The PDK used here is ASAP7 with modified .lib files: the timing, capacitance and power values were changed, while the .lef, .gds and wire RC files are unchanged. All results below are for the modified .lib, and differ from what the original PDK gives.

<file path="src/rtl/i2c_master_arbiter_pkg.sv">
// rtl/i2c_master_arbiter_pkg.sv - shared types and constants for the I2C master arbiter
package i2c_arbiter_pkg;

  typedef logic [2:0] ArbStateType;

  localparam ArbStateType IDLE      = 3'd0;
  localparam ArbStateType ARBITRATE = 3'd1;
  localparam ArbStateType ISSUE     = 3'd2;
  localparam ArbStateType WAIT_DONE = 3'd3;
  localparam ArbStateType EVALUATE  = 3'd4;
  localparam ArbStateType BACKOFF   = 3'd5;
  localparam ArbStateType REPORT    = 3'd6;

  typedef enum logic [1:0] {
    ST_OK       = 2'd0,
    ST_ACK_ERR  = 2'd1,
    ST_ARB_LOST = 2'd2
  } ArbStatusType;

  // Shared I2C master encodings for address mode and direction
  localparam logic ADDR_7_BIT  = 1'b0;
  localparam logic ADDR_10_BIT = 1'b1;
  localparam logic TX          = 1'b0;
  localparam logic RX          = 1'b1;

endpackage

</file>
<file path="src/rtl/i2c_master_arbiter_rr_priority_select.sv">
// rtl/i2c_master_arbiter_rr_priority_select.sv - round-robin first-set-bit selector starting at rr_ptr
module rr_priority_select
  import i2c_arbiter_pkg::*;
#(
  parameter int NUM_REQ = 4,
  parameter int IDX_W   = $clog2(NUM_REQ)
) (
  input  logic [NUM_REQ-1:0] req,
  input  logic [IDX_W-1:0]   rr_ptr,
  output logic [NUM_REQ-1:0] winner,
  output logic [IDX_W-1:0]   idx
);

  int                pos;
  logic [IDX_W-1:0]  pos_idx;

  // Scan offsets from farthest to nearest so the nearest set bit is written last.
  always_comb begin
    winner  = '0;
    idx     = '0;
    pos     = 0;
    pos_idx = '0;
    for (int k = NUM_REQ - 1; k >= 0; k--) begin
      pos = int'(rr_ptr) + k;
      if (pos >= NUM_REQ) pos = pos - NUM_REQ;
      pos_idx = pos[IDX_W-1:0];
      if (req[pos_idx]) begin
        winner          = '0;
        winner[pos_idx] = 1'b1;
        idx             = pos_idx;
      end
    end
  end

endmodule

</file>
<file path="src/rtl/i2c_master_arbiter.sv">
// rtl/i2c_master_arbiter.sv - round-robin sharing of one I2C master with retry/backoff on arbitration loss
module i2c_master_arbiter
  import i2c_arbiter_pkg::*;
#(
  parameter int NUM_REQ        = 4,
  parameter int MAX_RETRY      = 3,
  parameter int BACKOFF_CYCLES = 64
) (
  input  logic                  clk,
  input  logic                  rst,
  input  logic [NUM_REQ-1:0]    req,
  input  logic [NUM_REQ*10-1:0] req_addr,
  input  logic [NUM_REQ-1:0]    req_addr_mode,
  input  logic [NUM_REQ-1:0]    req_dir,
  input  logic [NUM_REQ*8-1:0]  req_byte_count,
  output logic [NUM_REQ-1:0]    grant,
  output logic [NUM_REQ-1:0]    done,
  output logic [1:0]            status,
  output logic                  begin_transaction,
  output logic [9:0]            bus_address,
  output logic                  address_mode,
  output logic                  data_direction,
  output logic [7:0]            byte_count,
  input  logic                  master_busy,
  input  logic                  bus_busy,
  input  logic                  transaction_complete,
  input  logic                  ack_error,
  input  logic                  arbitration_lost
);

  localparam int IDX_W   = $clog2(NUM_REQ);
  localparam int RETRY_W = $clog2(MAX_RETRY + 2);
  localparam int BO_W    = $clog2(BACKOFF_CYCLES + 1);

  ArbStateType          state;
  logic [IDX_W-1:0]     idx;
  logic [IDX_W-1:0]     rr_ptr;
  logic [RETRY_W-1:0]   retry_cnt;
  logic [BO_W-1:0]      backoff_cnt;
  logic                 ack_flag;
  logic                 arb_flag;
  logic [NUM_REQ-1:0]   sel_winner;
  logic [IDX_W-1:0]     sel_idx;

  rr_priority_select #(.NUM_REQ(NUM_REQ), .IDX_W(IDX_W)) u_select (
    .req    (req),
    .rr_ptr (rr_ptr),
    .winner (sel_winner),
    .idx    (sel_idx)
  );

  always_ff @(posedge clk or posedge rst) begin
    if (rst) begin
      state             <= IDLE;
      idx               <= '0;
      rr_ptr            <= '0;
      retry_cnt         <= '0;
      backoff_cnt       <= '0;
      ack_flag          <= 1'b0;
      arb_flag          <= 1'b0;
      grant             <= '0;
      done              <= '0;
      status            <= ST_OK;
      begin_transaction <= 1'b0;
      bus_address       <= '0;
      address_mode      <= 1'b0;
      data_direction    <= 1'b0;
      byte_count        <= '0;
    end else begin
      begin_transaction <= 1'b0;
      case (state)
        IDLE: if (|req) state <= ARBITRATE;
        ARBITRATE: begin
          if (|req) begin
            idx            <= sel_idx;
            grant          <= sel_winner;
            bus_address    <= req_addr[int'(sel_idx)*10 +: 10];
            address_mode   <= req_addr_mode[sel_idx];
            data_direction <= req_dir[sel_idx];
            byte_count     <= req_byte_count[int'(sel_idx)*8 +: 8];
            state          <= ISSUE;
          end else begin
            state <= IDLE;
          end
        end
        ISSUE: begin
          if (!master_busy && !bus_busy) begin
            begin_transaction <= 1'b1;
            state             <= WAIT_DONE;
          end
        end
        WAIT_DONE: begin
          ack_flag <= ack_flag | ack_error;
          arb_flag <= arb_flag | arbitration_lost;
          if (transaction_complete) state <= EVALUATE;
        end
        // done is raised here so it is visible during REPORT while grant still holds
        EVALUATE: begin
          if (arb_flag && (retry_cnt < RETRY_W'(MAX_RETRY))) begin
            retry_cnt   <= retry_cnt + RETRY_W'(1);
            ack_flag    <= 1'b0;
            arb_flag    <= 1'b0;
            backoff_cnt <= BO_W'(BACKOFF_CYCLES);
            state       <= BACKOFF;
          end else begin
            done   <= grant;
            status <= arb_flag ? ST_ARB_LOST : (ack_flag ? ST_ACK_ERR : ST_OK);
            state  <= REPORT;
          end
        end
        BACKOFF: begin
          backoff_cnt <= backoff_cnt - BO_W'(1);
          if (backoff_cnt == BO_W'(1)) state <= ISSUE;
        end
        REPORT: begin
          done      <= '0;
          status    <= ST_OK;
          grant     <= '0;
          rr_ptr    <= (idx == IDX_W'(NUM_REQ - 1)) ? '0 : idx + IDX_W'(1);
          retry_cnt <= '0;
          ack_flag  <= 1'b0;
          arb_flag  <= 1'b0;
          state     <= IDLE;
        end
        default: state <= IDLE;
      endcase
    end
  end

endmodule
</file>
<file path="config.mk">
export PLATFORM = asap7
export DESIGN_NAME = i2c_master_arbiter
export DESIGN_NICKNAME = d
export VERILOG_FILES = /design/src/rtl/i2c_master_arbiter_pkg.sv /design/src/rtl/i2c_master_arbiter_rr_priority_select.sv /design/src/rtl/i2c_master_arbiter.sv
export SDC_FILE = /design/constraint.sdc
export NUM_CORES = 1
export LEC_CHECK = 0
export BUFFER_PORTS_ARGS = -buffer_cell BUFx2_ASAP7_75t_R
export CAP_MARGIN = 20
export CORE_ASPECT_RATIO = 0.8
export CORE_MARGIN = 1.5
export CORE_UTILIZATION = 50
export CORNER = TC
export DETAILED_ROUTE_END_ITERATION = 8
export PLACE_DENSITY = 0.89
export SLEW_MARGIN = 25
export SYNTH_ARGS = -nofsm -noshare
export SYNTH_HDL_FRONTEND = slang
export SYNTH_SLANG_ARGS = --single-unit
export TC_NLDM_LIB_FILES = /design/modified/asap7sc7p5t_AO_RVT_TT_nldm_211120.lib /design/modified/asap7sc7p5t_INVBUF_RVT_TT_nldm_220122.lib /design/modified/asap7sc7p5t_OA_RVT_TT_nldm_211120.lib /design/modified/asap7sc7p5t_SIMPLE_RVT_TT_nldm_211120.lib /design/modified/asap7sc7p5t_SEQ_RVT_TT_nldm_220123.lib
export TNS_END_PERCENT = 10
</file>
<file path="constraint.sdc">
# times in ps, capacitances in fF
create_clock -name clk -period 990 [get_ports clk]
set_input_delay 49.5 -clock clk [delete_from_list [all_inputs] [get_ports clk]]
set_output_delay 49.5 -clock clk [all_outputs]
set_load 1 [all_outputs]
</file>
<file path="asap7_excerpts/config.mk">
# Excerpt of asap7/config.mk
# The design's config.mk overrides what is set with ?=.
export DONT_USE_CELLS          = *x1p*_ASAP7* *xp*_ASAP7*
export DONT_USE_CELLS          += SDF* ICG*
export PLACE_DENSITY ?= 0.60
export MIN_ROUTING_LAYER       ?= M2
export MIN_CLK_ROUTING_LAYER   ?= M4
export MAX_ROUTING_LAYER       ?= M7
</file>
<file path="asap7_excerpts/tech.lef">
# Excerpt of asap7/lef/asap7_tech_1x_201209.lef
LAYER M2
  TYPE ROUTING ;
  DIRECTION HORIZONTAL ;
  WIDTH 0.018 ;
  PITCH 0.045 0.036 ;
END M2
LAYER M3
  TYPE ROUTING ;
  DIRECTION VERTICAL ;
  PITCH 0.036 ;
  WIDTH 0.018 ;
END M3
LAYER M4
  TYPE ROUTING ;
  DIRECTION HORIZONTAL ;
  PITCH 0.048 ;
  WIDTH 0.024 ;
END M4
LAYER M5
  TYPE ROUTING ;
  DIRECTION VERTICAL ;
  PITCH 0.048 ;
  WIDTH 0.024 ;
END M5
LAYER M6
  TYPE ROUTING ;
  DIRECTION HORIZONTAL ;
  PITCH 0.064 ;
  WIDTH 0.032 ;
END M6
LAYER M7
  TYPE ROUTING ;
  DIRECTION VERTICAL ;
  PITCH 0.064 ;
  WIDTH 0.032 ;
  TYPE ROUTING ;
  DIRECTION VERTICAL ;
END M7
# Excerpt of asap7/lef/asap7sc7p5t_28_R_1x_220121a.lef
SITE asap7sc7p5t
  CLASS CORE ;
  SIZE 0.054 BY 0.270 ;
END asap7sc7p5t
</file>
<file path="asap7_excerpts/setRC.tcl">
# Excerpt of asap7/setRC.tcl
# Resistance in kohm and capacitance in fF, per um of wire. Final timing uses extracted values instead.
set_layer_rc -layer M2 -resistance 4.62311E-02 -capacitance 1.84542E-01
set_layer_rc -layer M3 -resistance 3.63251E-02 -capacitance 1.53955E-01
set_layer_rc -layer M4 -resistance 2.03083E-02 -capacitance 1.89434E-01
set_layer_rc -layer M5 -resistance 1.93005E-02 -capacitance 1.71593E-01
set_layer_rc -layer M6 -resistance 1.18619E-02 -capacitance 1.76146E-01
set_layer_rc -layer M7 -resistance 1.25311E-02 -capacitance 1.47030E-01
set_wire_rc -signal -resistance 3.23151E-02 -capacitance 1.73323E-01
set_wire_rc -clock -resistance 5.13971E-02 -capacitance 1.44549E-01
</file>
<file path="asap7_excerpts/modified/cells.lib">
/* modified .lib (not the original values) */
/* Excerpt of the modified library that the flow read. It holds, for a selection of cell families,
   the type with the most total area after synthesis of the first run. Some cells of the worst setup
   path after layout of the first run are included. Delay tables are given for some arcs of that
   path, cut to the rows and columns near its slews and loads. Of an arc's conditions, only those
   that set its delay on the path are kept. Further tables are examples, with their first few index
   points only. All files have the units and conditions of the first. Everything else is left out.
   */
/* /design/modified/asap7sc7p5t_AO_RVT_TT_nldm_211120.lib (modified) */
library (asap7sc7p5t_AO_RVT_TT_nldm_211120) {
  delay_model : table_lookup;
  capacitive_load_unit (1,ff);
  leakage_power_unit : "1pW";
  time_unit : "1ps";
  voltage_unit : "1V";
  input_threshold_pct_fall : 50;
  input_threshold_pct_rise : 50;
  nom_voltage : 0.7;
  output_threshold_pct_fall : 50;
  output_threshold_pct_rise : 50;
  slew_lower_threshold_pct_fall : 10;
  slew_lower_threshold_pct_rise : 10;
  slew_upper_threshold_pct_fall : 90;
  slew_upper_threshold_pct_rise : 90;
  lu_table_template (delay_template_7x7_x1) {
    variable_1 : input_net_transition;
    variable_2 : total_output_net_capacitance;
  }
  power_lut_template (power_template_7x7_x1) {
    variable_1 : input_transition_time;
    variable_2 : total_output_net_capacitance;
  }
  cell (AO21x1_ASAP7_75t_R) {
    area : 0.08748;
    leakage_power () {
      value : 53.3865;
    }
    pin (Y) {
      direction : output;
      function : "(A1 * A2) + (B)";
      max_capacitance : 46.08;
      internal_power () {
        related_pin : "B";
        when : "(!A1 * !A2)";
        rise_power (power_template_7x7_x1) {
          index_1 ("5, 10, 20");
          index_2 ("0.72, 1.44");
          values ( \
            "0.129372, 0.134561", \
            "0.124047, 0.128943", \
            "0.11883, 0.122956" \
          );
        }
      }
    }
    pin (A1) {
      direction : input;
      capacitance : 0.522663;
      rise_capacitance : 0.522663;
      fall_capacitance : 0.51463;
    }
    pin (A2) {
      direction : input;
      capacitance : 0.535819;
      rise_capacitance : 0.535819;
      fall_capacitance : 0.535433;
    }
    pin (B) {
      direction : input;
      capacitance : 0.536493;
      rise_capacitance : 0.530639;
      fall_capacitance : 0.536493;
    }
  }
  cell (AO33x2_ASAP7_75t_R) {
    area : 0.1458;
    pin (Y) {
      direction : output;
      function : "(A1 * A2 * A3) + (B1 * B2 * B3)";
      max_capacitance : 92.16;
      timing () {
        related_pin : "A1";
        timing_sense : positive_unate;
        timing_type : combinational;
        when : "(A2 * A3 * B1 * B2 * !B3)";
        cell_fall (delay_template_7x7_x1) {
          index_1 ("80, 160");
          index_2 ("1.44, 2.88");
          values ( \
            "100.491, 108.047", \
            "124.937, 133.004" \
          );
        }
      }
    }
    pin (A1) {
      direction : input;
      capacitance : 0.463126;
      rise_capacitance : 0.45854;
      fall_capacitance : 0.463126;
    }
    pin (A2) {
      direction : input;
      capacitance : 0.403228;
      rise_capacitance : 0.403228;
      fall_capacitance : 0.400467;
    }
    pin (A3) {
      direction : input;
      capacitance : 0.434435;
      rise_capacitance : 0.434435;
      fall_capacitance : 0.431216;
    }
    pin (B1) {
      direction : input;
      capacitance : 0.493919;
      rise_capacitance : 0.493572;
      fall_capacitance : 0.493919;
    }
    pin (B2) {
      direction : input;
      capacitance : 0.439815;
      rise_capacitance : 0.439815;
      fall_capacitance : 0.433157;
    }
    pin (B3) {
      direction : input;
      capacitance : 0.459692;
      rise_capacitance : 0.459692;
      fall_capacitance : 0.452393;
    }
  }
  cell (AOI21x1_ASAP7_75t_R) {
    area : 0.11664;
    pin (Y) {
      direction : output;
      function : "(!A1 * !B) + (!A2 * !B)";
      max_capacitance : 23.04;
      timing () {
        related_pin : "B";
        timing_sense : negative_unate;
        timing_type : combinational;
        when : "(A1 * !A2)";
        cell_rise (delay_template_7x7_x1) {
          index_1 ("20, 40");
          index_2 ("0.36, 0.72");
          values ( \
            "23.0157, 26.1899", \
            "29.6342, 33.7392" \
          );
        }
      }
    }
    pin (A1) {
      direction : input;
      capacitance : 1.04577;
      rise_capacitance : 1.0329;
      fall_capacitance : 1.04577;
    }
    pin (A2) {
      direction : input;
      capacitance : 0.905492;
      rise_capacitance : 0.905492;
      fall_capacitance : 0.904717;
    }
    pin (B) {
      direction : input;
      capacitance : 1.06631;
      rise_capacitance : 1.06631;
      fall_capacitance : 1.06446;
    }
  }
}
/* /design/modified/asap7sc7p5t_INVBUF_RVT_TT_nldm_220122.lib (modified) */
library (asap7sc7p5t_INVBUF_RVT_TT_nldm_211120) {
  lu_table_template (delay_template_7x7_x1) {
    variable_1 : input_net_transition;
    variable_2 : total_output_net_capacitance;
  }
  cell (BUFx2_ASAP7_75t_R) {
    area : 0.0729;
    leakage_power () {
      value : 99.591;
    }
    pin (Y) {
      direction : output;
      function : "A";
      max_capacitance : 92.16;
    }
    pin (A) {
      direction : input;
      capacitance : 0.528936;
      rise_capacitance : 0.528936;
      fall_capacitance : 0.528888;
    }
  }
  cell (BUFx3_ASAP7_75t_R) {
    area : 0.08748;
    pin (Y) {
      direction : output;
      function : "A";
      max_capacitance : 92.16;
      timing () {
        related_pin : "A";
        timing_sense : positive_unate;
        timing_type : combinational;
        cell_rise (delay_template_7x7_x1) {
          index_1 ("5, 10, 20");
          index_2 ("5.76, 11.52, 23.04");
          values ( \
            "23.9411, 32.5258, 49.2818", \
            "25.8568, 34.4512, 51.1952", \
            "29.3875, 37.8897, 54.6398" \
          );
        }
      }
    }
    pin (A) {
      direction : input;
      capacitance : 0.623294;
      rise_capacitance : 0.623294;
      fall_capacitance : 0.62327;
    }
  }
  cell (INVx1_ASAP7_75t_R) {
    area : 0.04374;
    leakage_power () {
      value : 32.7416;
    }
    pin (Y) {
      direction : output;
      function : "!A";
      max_capacitance : 46.08;
      timing () {
        related_pin : "A";
        timing_sense : negative_unate;
        timing_type : combinational;
        cell_rise (delay_template_7x7_x1) {
          index_1 ("5, 10, 20");
          index_2 ("0.72, 1.44");
          values ( \
            "6.83808, 9.74284", \
            "8.61237, 11.4997", \
            "11.4773, 15.1159" \
          );
        }
      }
    }
    pin (A) {
      direction : input;
      capacitance : 0.626127;
      rise_capacitance : 0.626127;
      fall_capacitance : 0.625843;
    }
  }
}
/* /design/modified/asap7sc7p5t_OA_RVT_TT_nldm_211120.lib (modified) */
library (asap7sc7p5t_OA_RVT_TT_nldm_211120) {
  lu_table_template (delay_template_7x7_x1) {
    variable_1 : input_net_transition;
    variable_2 : total_output_net_capacitance;
  }
  cell (OA21x2_ASAP7_75t_R) {
    area : 0.10206;
    leakage_power () {
      value : 119.141;
    }
    pin (Y) {
      direction : output;
      function : "(A1 * B) + (A2 * B)";
      max_capacitance : 92.16;
      timing () {
        related_pin : "A1";
        timing_sense : positive_unate;
        timing_type : combinational;
        cell_rise (delay_template_7x7_x1) {
          index_1 ("5, 10");
          index_2 ("1.44, 2.88");
          values ( \
            "34.9179, 41.0231", \
            "37.4357, 43.5367" \
          );
        }
      }
    }
    pin (A1) {
      direction : input;
      capacitance : 0.521403;
      rise_capacitance : 0.514316;
      fall_capacitance : 0.521403;
    }
    pin (A2) {
      direction : input;
      capacitance : 0.549798;
      rise_capacitance : 0.548889;
      fall_capacitance : 0.549798;
    }
    pin (B) {
      direction : input;
      capacitance : 0.538295;
      rise_capacitance : 0.538295;
      fall_capacitance : 0.531204;
    }
  }
}
/* /design/modified/asap7sc7p5t_SIMPLE_RVT_TT_nldm_211120.lib (modified) */
library (asap7sc7p5t_SIMPLE_RVT_TT_nldm_211120) {
  lu_table_template (delay_template_7x7_x1) {
    variable_1 : input_net_transition;
    variable_2 : total_output_net_capacitance;
  }
  power_lut_template (power_template_7x7_x1) {
    variable_1 : input_transition_time;
    variable_2 : total_output_net_capacitance;
  }
  cell (AND2x2_ASAP7_75t_R) {
    area : 0.08748;
    leakage_power () {
      value : 106.348;
    }
    pin (Y) {
      direction : output;
      function : "(A * B)";
      max_capacitance : 92.16;
      timing () {
        related_pin : "A";
        timing_sense : positive_unate;
        timing_type : combinational;
        cell_rise (delay_template_7x7_x1) {
          index_1 ("5, 10");
          index_2 ("1.44, 2.88, 5.76");
          values ( \
            "27.0778, 32.0709, 40.746", \
            "28.7657, 33.7438, 42.4522" \
          );
        }
      }
      internal_power () {
        related_pin : "B";
        rise_power (power_template_7x7_x1) {
          index_1 ("5, 10, 20");
          index_2 ("1.44, 2.88");
          values ( \
            "0.164591, 0.172043", \
            "0.161412, 0.168782", \
            "0.155686, 0.159963" \
          );
        }
      }
    }
    pin (A) {
      direction : input;
      capacitance : 0.381828;
      rise_capacitance : 0.381828;
      fall_capacitance : 0.371381;
    }
    pin (B) {
      direction : input;
      capacitance : 0.415794;
      rise_capacitance : 0.41556;
      fall_capacitance : 0.415794;
    }
  }
  cell (NAND2x1_ASAP7_75t_R) {
    area : 0.08748;
    leakage_power () {
      value : 50.1795;
    }
    pin (Y) {
      direction : output;
      function : "(!A) + (!B)";
      max_capacitance : 46.08;
      timing () {
        related_pin : "A";
        timing_sense : negative_unate;
        timing_type : combinational;
        cell_rise (delay_template_7x7_x1) {
          index_1 ("5, 10, 20");
          index_2 ("0.72, 1.44");
          values ( \
            "13.2827, 17.0769", \
            "15.4784, 19.3971", \
            "20.1609, 24.0058" \
          );
        }
      }
    }
    pin (A) {
      direction : input;
      capacitance : 0.693128;
      rise_capacitance : 0.693128;
      fall_capacitance : 0.66778;
    }
    pin (B) {
      direction : input;
      capacitance : 0.693232;
      rise_capacitance : 0.69219;
      fall_capacitance : 0.693232;
    }
  }
  cell (NOR2x1_ASAP7_75t_R) {
    area : 0.08748;
    leakage_power () {
      value : 36.9283;
    }
    pin (Y) {
      direction : output;
      function : "(!A * !B)";
      max_capacitance : 46.08;
      timing () {
        related_pin : "A";
        timing_sense : negative_unate;
        timing_type : combinational;
        cell_fall (delay_template_7x7_x1) {
          index_1 ("20, 40, 80, 160");
          index_2 ("11.52, 23.04");
          values ( \
            "63.6476, 111.935", \
            "73.2475, 121.088", \
            "91.9611, 140.055", \
            "124.044, 177.676" \
          );
        }
      }
    }
    pin (A) {
      direction : input;
      capacitance : 0.821115;
      rise_capacitance : 0.790269;
      fall_capacitance : 0.821115;
    }
    pin (B) {
      direction : input;
      capacitance : 0.834088;
      rise_capacitance : 0.834088;
      fall_capacitance : 0.832062;
    }
  }
  cell (OR2x2_ASAP7_75t_R) {
    area : 0.08748;
    leakage_power () {
      value : 112.639;
    }
    pin (Y) {
      direction : output;
      function : "(A) + (B)";
      max_capacitance : 92.16;
    }
    pin (A) {
      direction : input;
      capacitance : 0.415508;
      rise_capacitance : 0.406276;
      fall_capacitance : 0.415508;
    }
    pin (B) {
      direction : input;
      capacitance : 0.427026;
      rise_capacitance : 0.427026;
      fall_capacitance : 0.426038;
    }
  }
  cell (OR3x1_ASAP7_75t_R) {
    area : 0.08748;
    pin (Y) {
      direction : output;
      function : "(A) + (B) + (C)";
      max_capacitance : 46.08;
      timing () {
        related_pin : "A";
        timing_sense : positive_unate;
        timing_type : combinational;
        cell_rise (delay_template_7x7_x1) {
          index_1 ("80, 160, 320");
          index_2 ("0.72, 1.44, 2.88");
          values ( \
            "38.4775, 43.096, 51.6519", \
            "47.4868, 52.3476, 60.9751", \
            "57.1926, 62.7782, 71.859" \
          );
        }
      }
    }
    pin (A) {
      direction : input;
      capacitance : 0.485037;
      rise_capacitance : 0.485037;
      fall_capacitance : 0.483318;
    }
    pin (B) {
      direction : input;
      capacitance : 0.453511;
      rise_capacitance : 0.444229;
      fall_capacitance : 0.453511;
    }
    pin (C) {
      direction : input;
      capacitance : 0.453745;
      rise_capacitance : 0.443598;
      fall_capacitance : 0.453745;
    }
  }
  cell (TIEHIx1_ASAP7_75t_R) {
    area : 0.04374;
    leakage_power () {
      value : 0.464721;
    }
    pin (H) {
      direction : output;
      function : "1";
    }
  }
  cell (XNOR2x2_ASAP7_75t_R) {
    area : 0.16038;
    leakage_power () {
      value : 115.903;
    }
    pin (Y) {
      direction : output;
      function : "(A * B) + (!A * !B)";
      max_capacitance : 92.16;
      timing () {
        related_pin : "A";
        timing_sense : positive_unate;
        timing_type : combinational;
        when : "B";
        cell_rise (delay_template_7x7_x1) {
          index_1 ("5, 10");
          index_2 ("1.44, 2.88, 5.76");
          values ( \
            "38.2084, 44.6566, 55.7303", \
            "40.223, 46.6703, 57.7462" \
          );
        }
      }
    }
    pin (A) {
      direction : input;
      capacitance : 1.03101;
      rise_capacitance : 1.0265;
      fall_capacitance : 1.03101;
    }
    pin (B) {
      direction : input;
      capacitance : 0.996769;
      rise_capacitance : 0.996769;
      fall_capacitance : 0.885916;
    }
  }
}
/* /design/modified/asap7sc7p5t_SEQ_RVT_TT_nldm_220123.lib (modified) */
library (asap7sc7p5t_SEQ_RVT_TT_nldm_220123) {
  lu_table_template (delay_template_7x7) {
    variable_1 : input_net_transition;
    variable_2 : total_output_net_capacitance;
  }
  power_lut_template (passive_power_template_7x1) {
    variable_1 : input_transition_time;
  }
  cell (DFFASRHQNx1_ASAP7_75t_R) {
    area : 0.37908;
    leakage_power () {
      value : 129.85;
    }
    pin (QN) {
      direction : output;
      function : "IQN";
      max_capacitance : 46.08;
      timing () {
        related_pin : "CLK";
        timing_sense : non_unate;
        timing_type : rising_edge;
        cell_rise (delay_template_7x7) {
          index_1 ("20, 40, 80");
          index_2 ("5.76, 11.52, 23.04, 46.08");
          values ( \
            "102.72, 132.365, 188.298, 299.728", \
            "109.526, 139.141, 195.266, 306.326", \
            "119.167, 148.803, 204.892, 316.172" \
          );
        }
      }
    }
    pin (CLK) {
      direction : input;
      capacitance : 0.361061;
      rise_capacitance : 0.361061;
      fall_capacitance : 0.359655;
      internal_power () {
        when : "(!D * !RESETN * !SETN * !QN)";
        rise_power (passive_power_template_7x1) {
          index_1 ("5, 10");
          values ( \
            "0.317747, 0.314289" \
          );
        }
      }
    }
    pin (D) {
      direction : input;
      capacitance : 0.43811;
      rise_capacitance : 0.43811;
      fall_capacitance : 0.435829;
    }
    pin (RESETN) {
      direction : input;
      capacitance : 0.577036;
      rise_capacitance : 0.577036;
      fall_capacitance : 0.575113;
    }
    pin (SETN) {
      direction : input;
      capacitance : 0.841971;
      rise_capacitance : 0.840247;
      fall_capacitance : 0.841971;
    }
    ff (IQN,IQNN) {
      clear : "!SETN";
      clocked_on : "CLK";
      next_state : "!D";
      preset : "!RESETN";
    }
  }
}
</file>
Results with the modified .lib:
== Yosys cells after proc, flatten, opt, wreduce, memory -nomap -nowiden ==
Index checks and enable logic that the tools add are counted.

* Register bits after elaboration: 50
* Bits of input ports: 91
* Output and inout port bits: 31
* Word-level logic and storage cells: 137

* Reductions and logical operators: 21
* Mux-type cells: 57
* Eq/ne operators: 15
* Multiply operators: 1
* Magnitude comparators: 14
* Shift-type cells: 2
* Bitwise operators: 2
* Add/sub/neg operators: 10

{| class="wikitable"
|+ Operator list
! cell !! number
|-
| 40-bit by 7-bit indexed part select with 10-bit output || 1
|-
| 32-bit by 6-bit indexed part select with 8-bit output || 1
|-
| 2-bit 2-to-1 mux || 13
|-
| 4-bit 2-to-1 mux || 6
|-
| 3-bit one-hot mux with 6 select lines || 1
|-
| 4-bit one-hot mux with 2 select lines || 2
|-
| 2-bit by 3-bit < comparator with 1-bit output (second input constant) || 5
|-
| 3-bit 2-to-1 mux || 5
|-
| 1-bit 2-to-1 mux || 14
|-
| 2-bit inequality test (second input constant) || 7
|-
| 7-bit one-hot mux with 2 select lines || 1
|-
| 1-bit binary-select mux with 2-bit select || 6
|-
| 2-bit AND reduction || 6
|-
| 3-bit equality test (second input constant) || 3
|-
| 3-bit greater-or-equal comparator (second input constant) || 3
|-
| 1-bit demux with 2-bit select || 4
|-
| 2-bit by 1-bit greater-or-equal comparator with 1-bit output (second input constant) || 4
|-
| 2-bit by 1-bit subtractor with 2-bit output (second input constant) || 4
|-
| 7-bit by 1-bit equality test with 1-bit output (second input constant) || 1
|-
| 7-bit 2-to-1 mux || 1
|-
| 7-bit by 1-bit subtractor with 7-bit output (second input constant) || 1
|-
| 2-bit by 2-bit adder with 3-bit output (second input constant) || 2
|-
| 3-bit by 2-bit equality test with 1-bit output (second input constant) || 2
|-
| 1-bit logical AND || 6
|-
| other kinds (18) || 23
|}

== Longest topological paths before layout ==
Gate-level depths: netlist of the first run.

* Depth in word-level cells: 13
* Gate-level depth with buffers: 8
* Gate-level depth less buffers: 6

== Cells and area by module ==
From an unflattened synthesis of the first run, not the netlist that was laid out.

* Cells, all modules: 402
* Area total of the unflattened synthesis: 49.878 µm²

{| class="wikitable"
|+ By module, submodules not included
! module !! sequential area each (µm²) !! times used !! area each (µm²) !! cells each
|-
| i2c_master_arbiter || 18.954 || 1 || 46.175 || 368
|-
| rr_priority_select || 0.000 || 1 || 3.703 || 34
|}

== Worst setup path before layout of the first run ==
No wires, ideal clock.

* Path kind: register to register
* Start point: register rr_ptr[1]
* End point: register bus_address[5]
* Stages on the path, launching flop included: 9
* Required time: 958.1 ps
* Clock period less this slack: 396.5 ps
* Setup time: 31.9 ps
* Path slack: 593.5 ps
* Data arrival time: 364.6 ps
* Path buffers: 2
* Cell sequence: DFFASRHQNx1 BUFx6f INVx1 AND3x1 AO221x2 BUFx2 NAND2x1 AO33x2 AOI21x1

* Longest elaborated chain between the ends: 11
* Elaborated cells on any way between the ends: 29
* Those cells by class: 7 x add/sub; 1 x mul; 4 x order compare; 1 x shift; 16 x mux

{| class="wikitable"
|+ RTL lines
! what !! line !! RTL
|-
| from (decl) || i2c_master_arbiter.sv:37 || <nowiki>logic [IDX_W-1:0] rr_ptr;</nowiki>
|-
| from (signal assigned) || i2c_master_arbiter.sv:119 || <nowiki>rr_ptr <= (idx == IDX_W'(NUM_REQ - 1)) ? '0 : idx + IDX_W'(1);</nowiki>
|-
| 2-bit by 2-bit adder with 3-bit output || i2c_master_arbiter_rr_priority_select.sv:24 || <nowiki>pos = int'(rr_ptr) + k;</nowiki>
|-
| 3-bit greater-or-equal comparator / 2-bit by 1-bit subtractor with 2-bit output (equally long branches) || i2c_master_arbiter_rr_priority_select.sv:25 || <nowiki>if (pos >= NUM_REQ) pos = pos - NUM_REQ;</nowiki>
|-
| 2-bit 2-to-1 mux || i2c_master_arbiter_rr_priority_select.sv:25 ||
|-
| 1-bit binary-select mux with 2-bit select || i2c_master_arbiter_rr_priority_select.sv:27 || <nowiki>if (req[pos_idx]) begin</nowiki>
|-
| 1-bit 2-to-1 mux (not written as such) || i2c_master_arbiter_rr_priority_select.sv:27 ||
|-
| 2-bit 2-to-1 mux (3 in a row) || i2c_master_arbiter_rr_priority_select.sv:27 ||
|-
| 2-bit 2-to-1 mux (*) || i2c_master_arbiter_rr_priority_select.sv:27 ||
|-
| 2-bit by 3-bit multiplier with 5-bit output (*) || i2c_master_arbiter.sv:77 || <nowiki>bus_address <= req_addr[int'(sel_idx)*10 +: 10];</nowiki>
|-
| 40-bit by 7-bit indexed part select with 10-bit output (*) || i2c_master_arbiter.sv:77 ||
|-
| to (signal assigned) || i2c_master_arbiter.sv:77 ||
|-
| to (decl) || i2c_master_arbiter.sv:20 || <nowiki>output logic [9:0] bus_address,</nowiki>
|}

Mark *: on every way between the ends. The rest lies on a longest branch, timed or not. The select of a mux whose other input is x is not followed.
A chain may end at the register's enable or synchronous reset.

== Final worst setup path of the first run ==
* Start point: register state[0]
* End point: register bus_address[5]

* Longest elaborated chain between the ends: 2

{| class="wikitable"
|+ RTL lines
! what !! line !! RTL
|-
| from (decl) || i2c_master_arbiter.sv:35 || <nowiki>ArbStateType state;</nowiki>
|-
| from (signal assigned) || i2c_master_arbiter.sv:54 || <nowiki>state <= IDLE;</nowiki>
|-
| from (signal assigned) || i2c_master_arbiter.sv:72 || <nowiki>IDLE: if (|req) state <= ARBITRATE;</nowiki>
|-
| from (signal assigned) || i2c_master_arbiter.sv:81 || <nowiki>state <= ISSUE;</nowiki>
|-
| 3-bit by 1-bit equality test with 1-bit output || i2c_master_arbiter.sv:71 || <nowiki>case (state)</nowiki>
|-
| 2-bit AND reduction (no line) || -- ||
|}

Every way passes these cells.

== Use of the excerpt's cells after synthesis of the first run ==
{| class="wikitable"
|+ Instances and area
! cell type !! number !! total area (µm²)
|-
| DFFASRHQNx1 || 50 || 18.954
|-
| AND2x2 || 44 || 3.849
|-
| AO21x1 || 39 || 3.412
|-
| OA21x2 || 27 || 2.756
|-
| INVx1 || 53 || 2.318
|-
| BUFx2 || 20 || 1.458
|-
| NAND2x1 || 16 || 1.400
|-
| AOI21x1 || 7 || 0.816
|-
| OR2x2 || 7 || 0.612
|-
| OR3x1 || 7 || 0.612
|-
| NOR2x1 || 4 || 0.350
|-
| XNOR2x2 || 1 || 0.160
|-
| AO33x2 || 1 || 0.146
|-
| BUFx3 || 1 || 0.087
|-
| TIEHIx1 || 1 || 0.044
|-
| other types (17) || 91 || 11.781
|-
| total || 369 || 48.756
|}

== Slew, load and delay along the final worst setup path of the first run ==
With extracted wires. A load is pins plus wire; the timer also models wire resistance, so a delay can differ from the table's value at that load.

* Path kind: register to register
* Clock arrival at the launching flip-flop: 60.4 ps

{| class="wikitable"
|+ Arcs
! cell type !! arc !! edges !! wire delay to the input (ps) !! input transition (ps) !! fanout !! output load (fF) !! cell delay (ps) !! output arrival (ps)
|-
| DFFASRHQNx1 || CLK -> QN || rise -> rise || 0.0 || 24.8 || 19 || 14.62 || 147.9 || 208.3
|-
| OR3x1 || A -> Y || rise -> rise || 2.4 || 175.3 || 1 || 0.73 || 48.5 || 259.2
|-
| BUFx3 || A -> Y || rise -> rise || 0.1 || 19.2 || 26 || 18.84 || 43.1 || 302.4
|-
| NOR2x1 || A -> Y || rise -> fall || 5.8 || 73.3 || 20 || 14.35 || 97.1 || 405.2
|-
| AO33x2 || A1 -> Y || fall -> fall || 5.3 || 151.0 || 1 || 1.20 || 120.8 || 531.3
|-
| AOI21x1 || B -> Y || fall -> rise || 0.1 || 29.1 || 1 || 0.67 || 29.1 || 560.5
|}

* Data arrival time: 560.6 ps
* Required time: 1027.4 ps
* Path slack: 466.8 ps

Results with the modified .lib:
==> results.json, run 1 <==
{
  "die_h_um": 11.83,
  "core_um2": 95.18,
  "cp-start-kind": "flip-flop",
  "ios": 122,
  "critPathMaxFanout": 26,
  "cts_tree": "done",
  "syn_area_per_cell_um2": 0.1321,
  "power_mw": 0.3545,
  "grt_overflow": 0,
  "postCtsHoldBufs": 0,
  "hold_viol": 0,
  "vias": 4047,
  "period_share": 0.5285,
  "synthCells": 369,
  "first_iter_violations": 109,
  "yosysWarnings": 1,
  "row_count": 32,
  "synth_seq_cells": 50,
  "clkLatencyLatePin_ps": 61,
  "clock_path_buffers": 2,
  "worst-endpoint-required_ps": 1027,
  "power_switching_mw": 0.1189,
  "async_reset_ff_frac": 1.000,
  "synth_cell_type_count": 32,
  "drive_above_1_share": 0.4497,
  "cts_buffers": 5,
  "diodes": 0,
  "p_leak_nw": 27.03,
  "maxCapViolations": 0,
  "fin_crit_ps": 523.2,
  "status": "completed",
  "cellPowerDensity_nw_per_um2": 5829,
  "p_int_mw": 0.2356,
  "ant_nets": 0,
  "finalMaxSlewViolations": 0,
  "worstSetupPathType": "flip-flop to flip-flop",
  "drc_errors": 0,
  "cts_setup_buffers": 0,
  "routabilityCongestion": 0.5369,
  "fmax_ghz": 1.911,
  "dr.pass1.iters": 4,
  "setup_viol": 0,
  "syn2layout_area_growth_pct": 24.73,
  "cts-htree-levels": 2,
  "grt_max_degree": 51,
  "critical-path-top-delay-family": "compound AO/OA/AOI/OAI gates",
  "path_buf_inv": 1,
  "viasPerCell": 6.848,
  "hold_class": "input pin to flip-flop",
  "rsz0062_at_grt": "false",
  "pwr-share-seq": 0.369,
  "cts_resized": 0,
  "wl_per_cell_um": 1.976,
  "initial_utilization": 0.5123,
  "fin_skew_ps": 3.063,
  "clock-sinks": 50,
  "slew_headroom": 0.4400,
  "die_area_um2": 166.1,
  "wl_m4_um": 134,
  "p_comb_frac": 0.552,
  "nets": 618,
  "synth_seq_area_share": 0.3888,
  "clk_pin_slew_ps": 25,
  "wl_m2_um": 388,
  "cts_root_buf": "BUFx4",
  "die_w_um": 14.04,
  "netlist_area_um2": 48.76,
  "p_clk_frac": 0.079,
  "final_cell_area_um2": 60.81,
  "grt_pass1_vias": 3858,
  "portBuffers": 121,
  "peakVddDrop_uv": 2467,
  "grt_usage": 0.08317,
  "hpwl_um": 918.2,
  "crit_path_max_incr_delay_ps": 148,
  "cpMaxStageDelayCell": "DFFASRHQNx1",
  "worst_slew_pin_slew_ps": 179.2,
  "dr_wl_m3_um": 519,
  "grt_pass1_wl_um": 1800,
  "cp.arrival_ps": 561,
  "worstSetupEndpointType": "flip-flop",
  "worstPathCellList": "OR3x1 > BUFx3 > NOR2x1 > AO33x2 > AOI21x1",
  "sw_frac_of_total": 0.3353,
  "hold_ws_ps": 10.26,
  "drt-total-wl_um": 1168,
  "placed_cell_area_um2": 60.16,
  "synthFlopType": "DFFASRHQNx1",
  "tns_ps": 0
}
[synthesized netlist by cell type, drive strengths merged (2+ instances only)]
cell type,number,area share
OA21,27,0.057
NAND2,17,0.032
OR2,7,0.013
DFFASRHQN,50,0.39
OAI22,5,0.015
AO21,39,0.070
NOR2,4,0.0072
AO221,24,0.072
OR3,7,0.013
AND2,62,0.13
AND3,15,0.027
OA211,2,0.0048
INV,53,0.048
BUF,24,0.041
OR4,4,0.0084
AND4,5,0.010
AO32,3,0.0072
AOI21,7,0.017
OAI21,6,0.014
[worst min-delay path: cells and delay by family]
family / cells / cell delay, ps
buffers and inverters: 2 / 22
and+or+nand+nor: 1 / 21
[power by group through the flow]
stage | Clock [mW] | Combinational, mW | Sequential (mW)
5_1_grt | 0.0298 | 0.205 | 0.132
6_report | 0.0280 | 0.196 | 0.131
4_1_cts | 0.0283 | 0.196 | 0.131
3_5_place_dp | 0 | 0.196 | 0.133
2_1_floorplan | 0 | 0.171 | 0.123
3_3_place_gp | 0 | 0.191 | 0.132
[flip-flops by register name, summed over array words and instances (netlist names)]
signal / count
state: 3
byte_count: 8
bus_address: 10
address_mode: 1
ack_flag: 1
status: 2
idx: 2
data_direction: 1
begin_transaction: 1
retry_cnt: 3
grant: 4
done: 4
arb_flag: 1
backoff_cnt: 7
rr_ptr: 2
[layer usage]
metal / global-route usage / part of all wire / vias up
M2: 0.1824 / 0.33 / 2113
M5: 0.04677 / 0.11 / 0
M3: 0.1572 / 0.44 / 324
M7: 0 / 0 / -
M4: 0.02362 / 0.11 / 90
M1: - / - / 1520
M6: 0 / 0 / 0
[worst paths after layout]
kind	start	to	slack [ps]	cells past startpoint
setup / recovery	state[0]$_DFFE_PP0P_	bus_address[5]$_DFFE_PP0P_	467	5
hold / removal	master_busy	begin_transaction$_DFF_PP0_	10	3
setup reg to reg	state[0]$_DFFE_PP0P_	bus_address[5]$_DFFE_PP0P_	467	5
hold reg to reg	grant[3]$_DFFE_PP0P_	grant[3]$_DFFE_PP0P_	76	1
max in group asynchronous	rst	grant[0]$_DFFE_PP0P_	929	3
min in group asynchronous	rst	bus_address[0]$_DFFE_PP0P_	21	3
[kinds of logic (layout without fill, tap and decap cells)]
family	after synthesis	count (layout)	synth area share
simple gates	121	121	0.2425
compound gates	118	118	0.2730
buf+inv	77	186	0.08822
flops	50	50	0.3888
xor+xnor	2	2	0.006579
other cells	1	50	0.0008971
[stage by stage]
stage,utilization,cells,worst slack [ps]
after floorplan,-,418,593.5
after global placement,0.6290,582,453.8
after detailed placement,0.6320,584,475.4
after CTS,0.6389,591,476.0
after global routing,0.6389,591,454.5
final,0.6389,591,466.8
[cell usage in the layout (no fill, tap or decap)]
cell / n
BUFx2: 123
INVx1: 53
DFFASRHQNx1: 50
TIEHIx1: 50
AND2x2: 44
AO21x1: 39
OA21x2: 27
AO221x1: 23
AND2x4: 18
NAND2x1: 16
AND3x1: 15
OR3x1: 7
AOI21x1: 7
OR2x2: 7
OAI21x1: 6
AND4x1: 5
OAI22x1: 5
BUFx4: 5
OR4x1: 4
NOR2x1: 4
AO32x1: 3
BUFx3: 3
OA211x2: 2
BUFx6f: 2
OA22x2: 1
NAND2x2: 1
AO221x2: 1
AOI221x1: 1
AO33x2: 1
AO22x1: 1
AOI211x1: 1
XNOR2x2: 1
XOR2x2: 1
[cell type report]
| cell class | count | area (um2) |
|---|---|---|
| Fill cell | 513 | 34.37 |
| Tie cell | 50 | 2.187 |
| Clock buffer | 7 | 0.6561 |
| Sequential cell | 50 | 18.95 |
| Multi-Input combinational cell | 241 | 25.46 |
| Timing Repair Buffer | 126 | 9.375 |
| Inverter | 53 | 2.318 |
| Tap cell | 64 | 1.866 |
No activity file was read; power rests on OpenSTA's default activity.
==> run 2, diff against run 1 <==
--- a/config.mk
+++ b/config.mk
@@ -9,7 +9,7 @@
 export CAP_MARGIN = 20
 export CORE_ASPECT_RATIO = 0.8
 export CORE_MARGIN = 1.5
-export CORE_UTILIZATION = 50
+export CORE_UTILIZATION = 48
 export CORNER = TC
 export DETAILED_ROUTE_END_ITERATION = 8
 export PLACE_DENSITY = 0.89
==> constraint.sdc (replaced) <==
# times in ps, capacitances in fF
create_clock -name clk -period 450 [get_ports clk]
set_input_delay 22.5 -clock clk [delete_from_list [all_inputs] [get_ports clk]]
set_output_delay 22.5 -clock clk [all_outputs]
set_load 1 [all_outputs]
Results with the modified .lib:
==> results.json, run 2 (synthesis results as in run 1) <==
{
  "status": "completed",
  "cpMaxStageDelayCell": "AO221x2",
  "drc_errors": 0,
  "largest_register_ffs": 10,
  "worstPathCellList": "BUFx3 > NAND2x2 > OAI21x1 > AO221x2 > BUFx6f > AND2x4 > OA21x2 > AO221x1",
  "maxCapViolations": 0,
  "row_count": 32,
  "fin_crit_ps": 439.3,
  "cp.arrival_ps": 495,
  "die_h_um": 12.01,
  "fmax_ghz": 2.276,
  "dr.pass1.iters": 4,
  "core_um2": 97.04,
  "drive_above_1_share": 0.4611,
  "path_buf_inv": 2,
  "peakVddDrop_uv": 5207,
  "critPathMaxFanout": 40,
  "finalMaxSlewViolations": 0,
  "final_common_cell": "BUFx2",
  "setup_viol": 0,
  "cp-start-kind": "flip-flop",
  "routabilityCongestion": 0.5525,
  "ios": 122,
  "portBuffers": 121,
  "fin_skew_ps": 3.438,
  "largest_register": "bus_address",
  "largestRegisters": "bus_address (10), byte_count (8), backoff_cnt (7)",
  "fin_ws_ps": 10.66,
  "p_leak_nw": 27.97,
  "slew_headroom": 0.5330,
  "hpwl_um": 948.3,
  "viasPerCell": 6.813,
  "tns_ps": 0,
  "crit_path_max_incr_delay_ps": 75,
  "grt_pass1_vias": 3889,
  "clock-sinks": 50,
  "cts_root_buf": "BUFx4",
  "hold_class": "input pin to flip-flop",
  "worstSetupEndpointType": "flip-flop",
  "cellPowerDensity_nw_per_um2": 12820,
  "grt_overflow": 0,
  "rsz0062_at_grt": "false",
  "die_w_um": 14.27,
  "diodes": 0,
  "grt_max_degree": 51,
  "first_iter_violations": 126,
  "wl_m2_um": 408,
  "period_share": 0.9763,
  "cts_resized": 0,
  "nFillCells": 518,
  "clk_pin_slew_ps": 26,
  "die_area_um2": 171.4,
  "most-common-layout-cells": "128 x BUFx2, 54 x INVx1, 50 x DFFASRHQNx1, 50 x TIEHIx1, 44 x AND2x2",
  "cts_tree": "done",
  "worstSetupPathType": "flip-flop to flip-flop",
  "syn2layout_area_growth_pct": 26.76,
  "final_util": 0.6369,
  "power_mw": 0.7926,
  "ant_nets": 0,
  "cts_buffers": 5,
  "dr_wl_m3_um": 554,
  "vias": 4115,
  "wl_m4_um": 127,
  "cts-htree-levels": 2,
  "critical-path-top-delay-family": "compound AO/OA/AOI/OAI gates",
  "clock_path_buffers": 2,
  "worst-endpoint-required_ps": 505,
  "hold_viol": 0,
  "worst_slew_pin_slew_ps": 149.4,
  "drt-total-wl_um": 1214,
  "nets": 630,
  "grt_usage": 0.08413,
  "dp_slack_ps": 0.3991,
  "wl_per_cell_um": 2.010,
  "initial_utilization": 0.5024,
  "grt_pass1_wl_um": 1914,
  "clkLatencyLatePin_ps": 62
}
==> run 2: changes by cell type in the layout (fill, tap and decap cells not counted) <==
cell    change
BUFx3       +7
BUFx2       +5
BUFx4f      +1
BUFx6f      -1
INVx1       +1
==> run 2: path summary, 6_finish.rpt <==
| kind | start | end | slack, ps | depth (start not counted) |
|---|---|---|---|---|
| setup reg to reg | rr_ptr[1]$_DFFE_PP0P_ | bus_address[2]$_DFFE_PP0P_ | 11 | 8 |
| hold reg to reg | grant[1]$_DFFE_PP0P_ | grant[1]$_DFFE_PP0P_ | 77 | 1 |
| min in group asynchronous | rst | bus_address[2]$_DFFE_PP0P_ | 10 | 4 |
| max in group asynchronous | rst | grant[0]$_DFFE_PP0P_ | 393 | 4 |
| setup / recovery | rr_ptr[1]$_DFFE_PP0P_ | bus_address[2]$_DFFE_PP0P_ | 11 | 8 |
| hold / removal | bus_busy | begin_transaction$_DFF_PP0_ | 6 | 4 |
==> run 2: report_power, final <==
group          switching [mW]  internal (mW)  total, mW
sequential             0.0321          0.239      0.272
combinational           0.197          0.257      0.455
clock                  0.0362         0.0302     0.0664
==> run 2: layout make-up <==
cell class / count / area (um2) / area share
inverter: 53 / 2.318 / 0.03751
tie: 50 / 2.187 / 0.03539
clock buffer: 7 / 0.6998 / 0.01132
tap: 64 / 1.866 / 0.03020
clock inverter: 1 / 0.04374 / 0.0007077
sequential: 50 / 18.95 / 0.3067
multi-input combinational: 241 / 25.46 / 0.4119
timing repair buffer: 138 / 10.28 / 0.1663
==> run 2: worst min-delay path: cells and delay by family <==
| family | cells | cell delay, ps |
|---|---|---|
| buffers and inverters | 3 | 43 |
| and+or+nand+nor | 1 | 24 |
==> run 2: metal layers <==
metal | GRT usage | share of wire | vias to the layer above
M1 | - | - | 1545
M2 | 0.1826 | 0.34 | 2112
M3 | 0.1585 | 0.46 | 352
M4 | 0.02279 | 0.10 | 106
M5 | 0.05034 | 0.10 | 0
M6 | 0 | 0 | 0
M7 | 0 | 0 | -
==> run 2: through the flow <==
| stage | std cells | instance area [um2] | hold slack [ps] |
|---|---|---|---|
| 2_1_floorplan | 418 | 50.90 | 33.59 |
| 3_3_place_gp | 589 | 60.54 | 60.84 |
| 3_5_place_dp | 589 | 60.54 | 60.61 |
| 4_1_cts | 604 | 61.80 | 3.735 |
| 5_1_grt | 604 | 61.80 | 3.783 |
| 6_report | 604 | 61.80 | 5.647 |
==> run 2: timing repair <==
item	in CTS	in global routing
endpoints found under the hold margin	26	0
setup buffers	1	0
setup endpoints to repair	20	0
hold buffers	6	0
